### src/rtl/output_port_arbiter.sv
// Output port arbiter: round-robin selection among four input buffers, one flit in flight at a time.
// Defining ARB_PKT_LOCK_EN holds the grant on one requester until a tail flit (bit 14) is accepted.
module output_port_arbiter (
  input  logic        clk,
  input  logic        reset,
  input  logic [3:0]  req_empty_i,
  input  logic [3:0]  req_valid_i,
  input  logic [63:0] req_data_i,
  output logic [3:0]  req_read_o,
  input  logic        out_ready_i,
  output logic        out_valid_o,
  output logic [15:0] out_data_o,
  output logic [3:0]  grant_o,
  output logic        err_o,
  output logic [7:0]  fwd_count_o
);

  typedef enum logic [1:0] {
    IDLE = 2'd0,
    WAIT = 2'd1,
    SEND = 2'd2
  } state_e;

  state_e      state_q;
  logic [3:0]  read_q;
  logic [3:0]  grant_q;
  logic [1:0]  gidx_q;
  logic [1:0]  last_q;
  logic [1:0]  wait_q;
  logic        out_valid_q;
  logic [15:0] out_data_q;
  logic        err_q;
  logic [7:0]  cnt_q;
`ifdef ARB_PKT_LOCK_EN
  logic        lock_q;
`endif

  logic        pick_found_s;
  logic [1:0]  pick_idx_s;
  logic [1:0]  cand_s;
  logic [15:0] sel_data_s;

  assign sel_data_s = req_data_i[{gidx_q, 4'b0000} +: 16];

  // Round-robin search beginning just after last_q; a held packet lock restricts it to the owner.
  always_comb begin
    pick_found_s = 1'b0;
    pick_idx_s   = 2'd0;
    cand_s       = 2'd0;
    for (int i = 1; i <= 4; i++) begin
      cand_s = last_q + 2'(i);
      if (!pick_found_s && !req_empty_i[cand_s]) begin
        pick_found_s = 1'b1;
        pick_idx_s   = cand_s;
      end else begin
        pick_found_s = pick_found_s;
      end
    end
`ifdef ARB_PKT_LOCK_EN
    if (lock_q) begin
      pick_found_s = !req_empty_i[gidx_q];
      pick_idx_s   = gidx_q;
    end else begin
      pick_found_s = pick_found_s;
    end
`endif
  end

  // Arbitration FSM with all outputs registered.
  always_ff @(posedge clk) begin
    if (reset) begin
      state_q     <= IDLE;
      read_q      <= 4'b0000;
      grant_q     <= 4'b0000;
      gidx_q      <= 2'd0;
      last_q      <= 2'd3;
      wait_q      <= 2'd0;
      out_valid_q <= 1'b0;
      out_data_q  <= 16'h0000;
      err_q       <= 1'b0;
      cnt_q       <= 8'd0;
`ifdef ARB_PKT_LOCK_EN
      lock_q      <= 1'b0;
`endif
    end else begin
      read_q <= 4'b0000;
      case (state_q)
        IDLE: begin
          if (pick_found_s) begin
            grant_q <= 4'b0001 << pick_idx_s;
            read_q  <= 4'b0001 << pick_idx_s;
            gidx_q  <= pick_idx_s;
            wait_q  <= 2'd0;
            state_q <= WAIT;
          end
        end
        WAIT: begin
          if (req_valid_i[gidx_q]) begin
            out_data_q  <= sel_data_s;
            out_valid_q <= 1'b1;
            state_q     <= SEND;
          end else if (wait_q == 2'd2) begin
            // Third silent cycle: flag the stuck buffer and drop ownership.
            err_q   <= 1'b1;
            grant_q <= 4'b0000;
            state_q <= IDLE;
`ifdef ARB_PKT_LOCK_EN
            lock_q  <= 1'b0;
`endif
          end else begin
            wait_q <= wait_q + 2'd1;
          end
        end
        SEND: begin
          if (out_ready_i) begin
            out_valid_q <= 1'b0;
            out_data_q  <= 16'h0000;
            cnt_q       <= cnt_q + 8'd1;
            last_q      <= gidx_q;
            state_q     <= IDLE;
`ifdef ARB_PKT_LOCK_EN
            lock_q      <= ~out_data_q[14];
            if (out_data_q[14]) begin
              grant_q <= 4'b0000;
            end
`else
            grant_q     <= 4'b0000;
`endif
          end
        end
        default: begin
          state_q <= IDLE;
        end
      endcase
    end
  end

  assign req_read_o  = read_q;
  assign grant_o     = grant_q;
  assign out_valid_o = out_valid_q;
  assign out_data_o  = out_data_q;
  assign err_o       = err_q;
  assign fwd_count_o = cnt_q;

endmodule

### config.mk
export PLATFORM = asap7
export DESIGN_NAME = output_port_arbiter
export DESIGN_NICKNAME = d
export VERILOG_FILES = /design/src/rtl/output_port_arbiter.sv
export SDC_FILE = /design/constraint.sdc
export NUM_CORES = 1
export LEC_CHECK = 0
export ABC_AREA = 1
export BUFFER_PORTS_ARGS = -buffer_cell BUFx2_ASAP7_75t_R
export CORE_UTILIZATION = 30
export CORNER = WC
export CTS_CLUSTER_DIAMETER = 10
export DETAILED_ROUTE_END_ITERATION = 10
export PLACE_DENSITY_LB_ADDON = 0.2
export REMOVE_ABC_BUFFERS = 1
export SYNTH_ARGS = -nofsm -noshare
export SYNTH_HDL_FRONTEND = slang
export SYNTH_SLANG_ARGS = --single-unit
### constraint.sdc
# times in ps, capacitances in fF
create_clock -name clk -period 520 [get_ports clk]
set_input_delay 130 -clock clk [delete_from_list [all_inputs] [get_ports clk]]
set_output_delay 130 -clock clk [all_outputs]
set_load 2 [all_outputs]
# After elaboration in Yosys (flattened, before gate mapping)
# Index checks and enable logic that the tools add are counted.
# Widths: inputs -> output; s select.
[totals]
regBits = 42
in_bits = 75
out_inout_bits = 34
elab_cells = 93
[op_classes]
addsub = 5
n_lt_le_gt_ge = 5
eq_ne = 10
shifts = 2
mux = 38
n_bitwise = 3
reduce_logical = 20
[ops]
columns = ["operator", "n"]
rows = [
  ["$shiftx 64x7->16", 1],
  ["$mux 16", 2],
  ["$pmux 16 s2", 1],
  ["$mux 2", 11],
  ["$mux 4", 4],
  ["$lt 2x3->1 const B", 5],
  ["$ne 2x2->1 const B", 6],
  ["$pmux 4 s3", 1],
  ["$mux 1", 11],
  ["$bmux 1 s2", 5],
  ["$reduce_and 3->1", 3],
  ["$add 8x1->8 const B", 1],
  ["$pmux 2 s3", 1],
  ["$logic_not 1->1", 5],
  ["$reduce_and 5->1", 1],
  ["$add 2x1->2 const B", 2],
  ["$add 2x2->2 const B", 2],
  ["$eq 2x2->1 const B", 2],
  ["$pmux 2 s2", 1],
  ["$reduce_and 2->1", 2],
  ["$reduce_and 4->1", 1],
  ["$reduce_bool 2->1", 2],
  ["$shl 1x2->4 const A", 1],
  ["$logic_and 1x1->1", 3],
  ["other kinds (7)", 9],
]

# Longest topological paths before layout
# Gate-level depths: netlist of the first run.
[logic_depth]
ltp_word = 15
ltp_mapped = 10
depth_no_buf = 10

# Worst setup path before layout of the first run
# Ideal clock, no wire load.
[synth_timing]
path_kind = "flip-flop to flip-flop"
start = "register last_q[0]"
end = "register wait_q[0]"
setup_time_ps = 29.9
t_arrival_ps = 413.8
required_time_ps = 490.1
setup_slack_ps = 76.3
stages_incl_launch_ff = 11
n_path_buf = 1
synth_period_minus_slack_ps = 443.7
path_cell_list = "DFFHQNx1 INVx3 NAND2x1 NAND2x1 AND2x2 NAND2x2 NAND2x2 INVx2 BUFx6f OR3x1 AOI21x1"
[synth_between]
elab_chain_len = 14
elab_cells_between_ends = 25
cone_classes = "add/sub (3); eq/ne (1); mux (12); reduce/logical (9)"
[synth_rtl]
columns = ["item", "line_no", "rtl"]
rows = [
  ["start, declared", "28", "logic [1:0] last_q;"],
  ["start signal, assigned", "119", "last_q <= gidx_q;"],
  ["$add 2x2->2", "51", "cand_s = last_q + 2'(i);"],
  ["$bmux 1 s2", "52", "if (!pick_found_s && !req_empty_i[cand_s]) begin"],
  ["$mux 1 (not written as such)", "52", ""],
  ["$logic_not 1->1", "52", ""],
  ["$logic_and 1x1->1", "52", ""],
  ["$mux 1", "52", ""],
  ["$logic_not 1->1", "52", ""],
  ["$logic_and 1x1->1", "52", ""],
  ["$mux 1", "52", ""],
  ["$logic_not 1->1", "52", ""],
  ["$logic_and 1x1->1", "52", ""],
  ["$mux 1 *", "52", ""],
  ["$ne 2x2->1 (no source line) *", "-", ""],
  ["$reduce_and 4->1 (no source line) *", "-", ""],
  ["end signal, assigned", "111", "wait_q <= wait_q + 2'd1;"],
  ["end, declared", "29", "logic [1:0] wait_q;"],
]
# Every way passes the cells marked *; elsewhere a longest branch is shown, timed or not. The select of a mux whose other input is x is not followed.
# A chain may end at the register's enable or synchronous reset.

# Worst setup path in the final report of the first run
[layout_timing]
start = "register last_q[0]"
end = "register gidx_q[1]"
[layout_between]
elab_chain_len = 13
elab_cells_between_ends = 28
cone_classes = "add/sub (3); mux (16); reduce/logical (9)"
[layout_rtl]
columns = ["item", "line_no", "rtl"]
rows = [
  ["$add 2x2->2", "51", ""],
  ["$bmux 1 s2", "52", ""],
  ["$mux 1 (not written as such)", "52", ""],
  ["$logic_not 1->1", "52", ""],
  ["$logic_and 1x1->1", "52", ""],
  ["$mux 1", "52", ""],
  ["$logic_not 1->1", "52", ""],
  ["$logic_and 1x1->1", "52", ""],
  ["$mux 1", "52", ""],
  ["$logic_not 1->1", "52", ""],
  ["$logic_and 1x1->1", "52", ""],
  ["$mux 1", "52", ""],
  ["$reduce_and 2->1 (no source line)", "-", ""],
  ["end signal, assigned", "92", "gidx_q <= pick_idx_s;"],
  ["end, declared", "27", "logic [1:0] gidx_q;"],
]
# Parallel ways exist; a longest one is shown, timed or not. The select of a mux whose other input is x is not followed.

==> results.ini, run 1 <==
[status]
status = completed

[yosys]
synth_top_area_share_pct = 28.09
synth_flop_cell = DFFHQNx1
synthArstFlopShare_pct = 0
synth_common_cells = INVx1 (53), OA21x2 (43), AND3x1 (42), DFFHQNx1 (42)
synth-seq-cells = 42
synth.most_common_cell = INVx1
ys_seq_area_share_pct = 28.09
synth_warnings = 1
synth.distinct_cells = 29
synthTopCellsByArea = DFFHQNx1 (28%), OA21x2 (10%), AND3x1 (8.4%), AO21x1 (5.4%), NAND2x1 (5.4%)
synth_cells = 388
synth_top_area_cell = DFFHQNx1
avgSynthCellArea_um2 = 0.1124
synthesis.area_um2 = 43.59

[power]
switching_share_pct = 35.48
seqPwrFrac_pct = 35.2
p_sw_mw = 0.09658
p_leak_nw = 652.2
share_comb_of_total_power_pct = 49.6
power_mw = 0.2722
p_int_mw = 0.1750
pwr_density_cell_nw_per_um2 = 5071
clkPwrFrac_pct = 15.2
irDropWorstVdd_mv = 1.215

[placed_design]
io_buffers = 108
place_area_um2 = 52.94
place_congestion = 0.5338
place_hpwl_um = 794.6

[timing]
slew_violations = 0
tns_ps = 0
finalCritPeriodShare_pct = 91.22
hold_viol = 0
finClkSkew_ps = 4.428
grt_setup_unrepaired = no
holdWs_ps = 89.75
min_period_ps = 474.3
tightest_slew_ps = 174.4
relSlewSlack_pct = 45.51
max_freq_mhz = 2108
setup_viol = 0

[clock_tree]
clockBufferDepth = 2
hold_buffers = 0
cts_resized = 0
insertion_delay_ps = 81
cts_tree = built
h-tree-depth = 2
cts.sinks = 42
cts_root_buf = BUFx4
cts_setup_buffers = 0
cts_buffers = 5
path_clk_slew_ps = 36

[hold_path]
hold_depth = 1
min_path_type = reg -> reg
hp-start = fwd_count_o[5]

[critical_path]
critPathSlowestCell = DFFHQNx1
path_class = reg -> reg
startpoint = last_q[0]
critPathMaxStageDelay_ps = 100
critPathBufInv = 2
cp_cell_sequence = BUFx2 > NAND2x1 > OAI21x1 > AND2x4 > NAND2x2 > NAND2x2 > INVx2 > OA21x2 > OA21x2
cp.arrival_ps = 537
worstSetupPathDepth = 9
cp_top_family = simple AND/OR/NAND/NOR gates
cp_max_fo = 12
crit-reg2reg-launch = last_q[0]
critPathCaptureType = register
crit_path_start_kind = register
required_ps = 583
ff2ff_path_depth = 9

[die]
row_count = 44
initial_utilization_pct = 30.61
die_h_um = 14.05
die_w_um = 14.05
die_area_um2 = 197.5
pin_count = 109
core_area_um2 = 142.4

[global_routing]
grt_max_degree = 35
grt-ovfl-total = 0
grt_usage_pct = 6.258
grt_pass1_wl_mm = 1.586
grt_pass1_vias = 3462

[detailed_routing]
drt_iter0_drc = 52
num_vias = 3485
dr.pass1.iters = 2
wl_per_cell_um = 1.716
via_per_inst = 5.998
drc = 0
drt.antenna.violating_nets = 0
drt_wl_total_um = 997

[finish]
post-route-cell-area_um2 = 53.67
fin_util_pct = 37.68
num_antenna_cells = 0
layout.nets = 567
drive_gt1_share_pct = 45.64
area_delta_synth_final_pct = 23.11

[job]
cap_violations = 0

## placed cells by master, fill, tap and decap left out, types with 16 or more instances in the layout
cell type,n
AND3x1,42
AO21x1,27
OA21x2,43
OR2x2,16
AND2x2,20
INVx1,51
NOR2x1,21
AO22x1,16
NAND2x1,27
DFFHQNx1,41
BUFx2,120
## sequential cells by signal, summed over array words and instances, names as in the netlist
| name | count |
|---|---|
| state_q | 2 |
| req_read_o | 4 |
| gidx_q | 2 |
| out_valid_o | 1 |
| fwd_count_o | 8 |
| last_q | 2 |
| out_data_o | 16 |
| wait_q | 2 |
| err_o | 1 |
| grant_o | 4 |
## logic make-up after synthesis
kind of cell / synth area share (%)
compound gates: 28.86
flops: 28.09
simple gates: 31.47
buf+inv: 10.43
xor+xnor: 1.137
## worst register-to-register path, stage by stage (launching register included)
cell and delay (ps):
DFFHQNx1 100, BUFx2 60, NAND2x1 33, OAI21x1 38
AND2x4 48, NAND2x2 24, NAND2x2 26, INVx2 46
OA21x2 48, OA21x2 32
## power by group through the flow
stage               Clock, mW  Combinational (mW)  Sequential (mW)
floorplan                   0               0.103            0.102
global placement            0               0.136           0.0990
detailed placement          0               0.136           0.0989
CTS                    0.0430               0.137           0.0957
global route           0.0447               0.144           0.0962
finish                 0.0414               0.135           0.0957
## metrics by stage
step / cells / setup WS [ps]
after floorplan: 366 / -138.9
after global placement: 573 / 49.84
after detailed placement: 573 / 45.41
after CTS: 581 / 44.75
after global routing: 581 / 26.60
final: 581 / 45.67
## area by class of cell
type | instances | area (um2)
Clock buffer | 8 | 0.7290
Inverter | 57 | 2.610
Timing Repair Buffer | 119 | 8.704
Multi-Input combinational cell | 267 | 26.80
Sequential cell | 42 | 12.26
Tap cell | 88 | 2.566
Fill cell | 743 | 88.75
## metal layers
| layer | vias up | global-route usage, % | share of wire (%) | wire length (um) |
|---|---|---|---|---|
| M6 | 0 | 0 | 0 | 0 |
| M3 | 195 | 12.08 | 44 | 438 |
| M7 | - | 0 | 0 | 0 |
| M1 | 1486 | - | - | - |
| M4 | 47 | 3.055 | 11 | 109 |
| M2 | 1757 | 13.34 | 40 | 402 |
| M5 | 0 | 2.154 | 4.7 | 47 |
## path summary, 6_finish.rpt
kind / endpoint / slack [ps]
max: gidx_q[1] / 46
min: fwd_count_o[5] / 90
max reg2reg: gidx_q[1] / 46
min reg2reg: fwd_count_o[5] / 90
No activity file was read; power rests on OpenSTA's default activity.
==> run 2, diff against run 1 <==
--- a/config.mk
+++ b/config.mk
@@ -11,7 +11,7 @@
 export CORNER = WC
 export CTS_CLUSTER_DIAMETER = 10
 export DETAILED_ROUTE_END_ITERATION = 10
-export PLACE_DENSITY_LB_ADDON = 0.2
+export PLACE_DENSITY_LB_ADDON = 0.05
 export REMOVE_ABC_BUFFERS = 1
 export SYNTH_ARGS = -nofsm -noshare
 export SYNTH_HDL_FRONTEND = slang
==> run 2 against run 1 <==
  * Cell area decreased by 0.19%
  * Count of clock-buffer cells in the layout decreased by 2
  * Total power decreased by 0.72%
  * Hold slack improved by 0.19 ps
  * Final cell count decreased by 0.52%
  * Register-to-register slack about the same
  * Fmax decreased by 0.26%
  * Global-route usage increased by 0.26 points
  * Critical endpoint is now grant_o[2]
==> results.ini, run 2 (synthesis gave the netlist of run 1 again) <==
[status]
status = completed

[finish]
layout_common_cells = BUFx2 (115), INVx1 (51), OA21x2 (43)
post-route-cell-area_um2 = 53.57
area_delta_synth_final_pct = 22.88
drive_gt1_share_pct = 45.31
layout.nets = 566
largest_register_ffs = 16
mostFrequentLayoutCell = BUFx2
num_antenna_cells = 0

[die]
die_w_um = 14.05
die_h_um = 14.05
die_area_um2 = 197.5
core_area_um2 = 142.4
initial_utilization_pct = 30.61
row_count = 44
pin_count = 109

[detailed_routing]
drc = 0
drt.antenna.violating_nets = 0
drt-m2-wl_um = 401
drt_iter0_drc = 59
wl_m4_um = 109
via_per_inst = 6.014
wl_per_cell_um = 1.749
highest_layer = M5
dr.pass1.iters = 2
drt_wl_total_mm = 1.011
route.m3.wl_um = 450
num_vias = 3476

[timing]
relSlewSlack_pct = 49.42
grt_setup_unrepaired = no
min_period_ps = 475.5
slew_violations = 0
tns_ps = 0
setup_viol = 0
max_freq_mhz = 2103
hold_viol = 0
finClkSkew_ps = 4.964
tightest_slew_ps = 161.8
finalCritPeriodShare_pct = 91.45

[critical_path]
critPathCaptureType = register
required_ps = 601
crit-reg2reg-launch = gidx_q[1]
cp_max_fo = 19
path_class = reg -> reg
startpoint = gidx_q[1]
crit_path_start_kind = register
cp.arrival_ps = 557

[global_routing]
grt_usage_pct = 6.522
grt_pass1_vias = 3596
grt_pass1_wl_mm = 1.654
grt_max_degree = 33
grt-ovfl-total = 0

[clock_tree]
cts.sinks = 42
cts_root_buf = BUFx4
clockBufferDepth = 2
hold_buffers = 0
path_clk_slew_ps = 36
cts_setup_buffers = 0
cts_resized = 0
cts_buffers = 5
insertion_delay_ps = 81
cts_tree = built
h-tree-depth = 2

[power]
p_leak_nw = 653.7
irDropWorstVdd_mv = 1.259
pwr_density_cell_nw_per_um2 = 5044

[placed_design]
io_buffers = 108
place_congestion = 0.5490
place_area_um2 = 52.94
place_hpwl_um = 788.5

[job]
cap_violations = 0

[hold_path]
min_path_type = reg -> reg
hp-start = fwd_count_o[5]

run 2: cell types whose count changed in the layout (fill, tap and decap cells not counted):
cell / before / now
BUFx2: 120 / 115
BUFx4f: 0 / 1
BUFx6f: 0 / 1
run 2: through the flow:
stage / total power [mW] / setup WS (ps) / hold slack [ps] / cells / util [%]
after floorplan: 0.2050 / -138.9 / 85.61 / 366 / -
after global placement: 0.2352 / 40.03 / 88.73 / 572 / 37.17
after detailed placement: 0.2355 / 40.20 / 90.50 / 572 / 37.17
after CTS: 0.2737 / 36.54 / 90.52 / 578 / 37.61
after global routing: 0.2834 / 17.61 / 95.53 / 578 / 37.61
final: 0.2702 / 44.45 / 89.95 / 578 / 37.61
run 2: final cells by class:
class / count / area, um2
well taps: 88 / 2.566
repair buffers: 118 / 8.704
inverters: 57 / 2.610
flip-flops and latches: 42 / 12.26
fillers: 756 / 88.85
clock buffers: 6 / 0.6269
multi-input cells: 267 / 26.80
run 2: path summary, 6_finish.rpt:
kind                                        to  slack (ps)  cells after the start
worst max-delay path                grant_o[2]          44                      8
worst min-delay path            fwd_count_o[5]          90                      1
worst max register to register      grant_o[2]          44                      8
worst min register to register  fwd_count_o[5]          90                      1
run 2: power breakdown:
| part | internal (mW) | switching, mW | leakage, nW |
|---|---|---|---|
| Sequential | 0.0908 | 0.00476 | 112 |
| Clock | 0.0164 | 0.0233 | 10.1 |
| Combinational | 0.0658 | 0.0685 | 532 |
| Total | 0.173 | 0.0965 | 654 |
run 2: worst max-delay path: stages (launching register included):
cell	delay [ps]
DFFHQNx1	109
INVx3	49
AO21x1	42
AO21x1	39
AND2x4	50
NAND2x2	69
OAI21x1	60
OAI21x1	31
AOI21x1	20
run 2: routing by layer:
layer | track usage [%] | up-vias
M7 | 0 | -
M4 | 3.622 | 56
M2 | 13.73 | 1780
M3 | 12.21 | 158
M6 | 0 | 0
M5 | 2.513 | 0
M1 | - | 1482
==> run 3, diff against run 2 <==
--- a/config.mk
+++ b/config.mk
@@ -9,9 +9,10 @@
 export BUFFER_PORTS_ARGS = -buffer_cell BUFx2_ASAP7_75t_R
 export CORE_UTILIZATION = 30
 export CORNER = WC
+export CTS_BUF_LIST = BUFx4_ASAP7_75t_R
 export CTS_CLUSTER_DIAMETER = 10
 export DETAILED_ROUTE_END_ITERATION = 10
-export PLACE_DENSITY_LB_ADDON = 0.05
+export PLACE_DENSITY = 0.64
 export REMOVE_ABC_BUFFERS = 1
 export SYNTH_ARGS = -nofsm -noshare
 export SYNTH_HDL_FRONTEND = slang
==> run 3 against run 2 <==
  * Cell area shrank 0.35%
  * Sequential power hardly changed
  * Global-route usage fell by 0.25 points
  * Worst setup slack got worse by 1.3 ps
  * Fmax decreased by 0.26%
  * Critical path depth grew 2
  * Critical path type unchanged
  * Largest cell class unchanged
==> results.ini, run 3 (synthesis gave the netlist of run 1 again) <==
[global_routing]
grt-ovfl-total = 0
grt_max_degree = 35
grt_usage_pct = 6.275
grt_pass1_wl_mm = 1.602
grt_pass1_vias = 3508

[hold_path]
min_path_type = in -> reg

[finish]
num_antenna_cells = 0
fin_util_pct = 37.48
seqCellArea_um2 = 12.26
layout_common_cells = BUFx2 (112), INVx1 (51), OA21x2 (43)
drive_gt1_share_pct = 45.19
mostFrequentLayoutCell = BUFx2
largest_register_ffs = 16
multi_input_area_um2 = 26.80
layout.nets = 563
stdcell_count = 577
fillers = 713
area_delta_synth_final_pct = 22.44

[job]
cap_violations = 0

[detailed_routing]
dr.pass1.iters = 4
drt_iter0_drc = 40
num_vias = 3447
drc = 0
via_per_inst = 5.974
drt.antenna.violating_nets = 0
wl_per_cell_um = 1.704
drt_wl_total_um = 983

[timing]
finClkSkew_ps = 5.291
grt_setup_unrepaired = no
slew_violations = 0
hold_viol = 0
relSlewSlack_pct = 50.65
finalCritPeriodShare_pct = 91.69
tightest_slew_ps = 157.9
min_period_ps = 476.8
setup_viol = 0
max_freq_mhz = 2097

[placed_design]
place_hpwl_um = 792.1
placed_cells = 569
place_congestion = 0.5489
io_buffers = 108

[die]
initial_utilization_pct = 30.61
die_area_um2 = 197.5
die_h_um = 14.05
row_count = 44
die_w_um = 14.05
pin_count = 109
core_area_um2 = 142.4

[critical_path]
cp_max_fo = 13
path_class = reg -> reg
cp.arrival_ps = 541
critPathCaptureType = register
required_ps = 584
crit_path_start_kind = register

[status]
status = completed

[clock_tree]
cts_resized = 0
cts_root_buf = BUFx4
hold_buffers = 0
cts_buffers = 5
cts.sinks = 42
path_clk_slew_ps = 38
h-tree-depth = 2
insertion_delay_ps = 82
clockBufferDepth = 2
cts_setup_buffers = 0
cts_tree = built

[power]
irDropWorstVdd_mv = 1.507
pwr_density_cell_nw_per_um2 = 5064
p_leak_nw = 646.4

[run 3: cell types whose count changed in the layout (fill, tap and decap cells not counted)]
cell and change:
BUFx3 +1, BUFx4f -1, BUFx6f -1, INVx4 +1, INVx2 +2, BUFx2 -3
[run 3: metrics by stage]
stage	worst slack (ps)	hold slack, ps	setup TNS [ps]	power, mW	area, um2
2_1_floorplan	-138.9	85.61	-3165	0.2050	41.63
3_3_place_gp	46.87	87.60	0	0.2326	52.66
3_5_place_dp	42.37	90.18	0	0.2339	52.66
4_1_cts	43.54	83.61	0	0.2726	53.38
5_1_grt	22.19	82.95	0	0.2825	53.38
6_report	43.19	86.08	0	0.2703	53.38
[run 3: final timing paths]
check / from / to / slack [ps] / cells after the start
max reg2reg: last_q[0] / gidx_q[1] / 43 / 10
min: reset / grant_o[1] / 86 / 2
min reg2reg: fwd_count_o[5] / fwd_count_o[5] / 89 / 1
max: last_q[0] / gidx_q[1] / 43 / 10
[run 3: cell type report]
cell class                 count  share of cell area, %
clock buffer                   5                 0.9560
clock inverter                 3                 0.3824
inverter                      57                  4.889
multi-input combinational    267                  50.20
sequential                    42                  22.97
tap                           88                  4.807
timing repair buffer         115                  15.79
[run 3: per-layer routing]
metal	GRT usage (%)	wire [um]	share of wire, %	vias up
M1	-	-	-	1478
M2	13.34	394	40	1731
M3	12.10	438	45	190
M4	3.278	110	11	48
M5	2.006	38	3.9	0
M6	0	0	0	0
M7	0	0	0	-
[run 3: power by group]
part	switching, mW	total [mW]	internal (mW)
combinational	0.0685	0.134	0.0655
clock	0.0252	0.0404	0.0152
sequential	0.00463	0.0954	0.0907
[run 3: critical path, cell delays in order (launching register included)]
cell and delay (ps):
DFFHQNx1 79, BUFx3 58, INVx3 35, NAND2x1 32, NAND2x1 29, AND2x2 44
NAND2x2 27, NAND2x2 26, INVx2 47, OA21x2 49, OA21x2 31
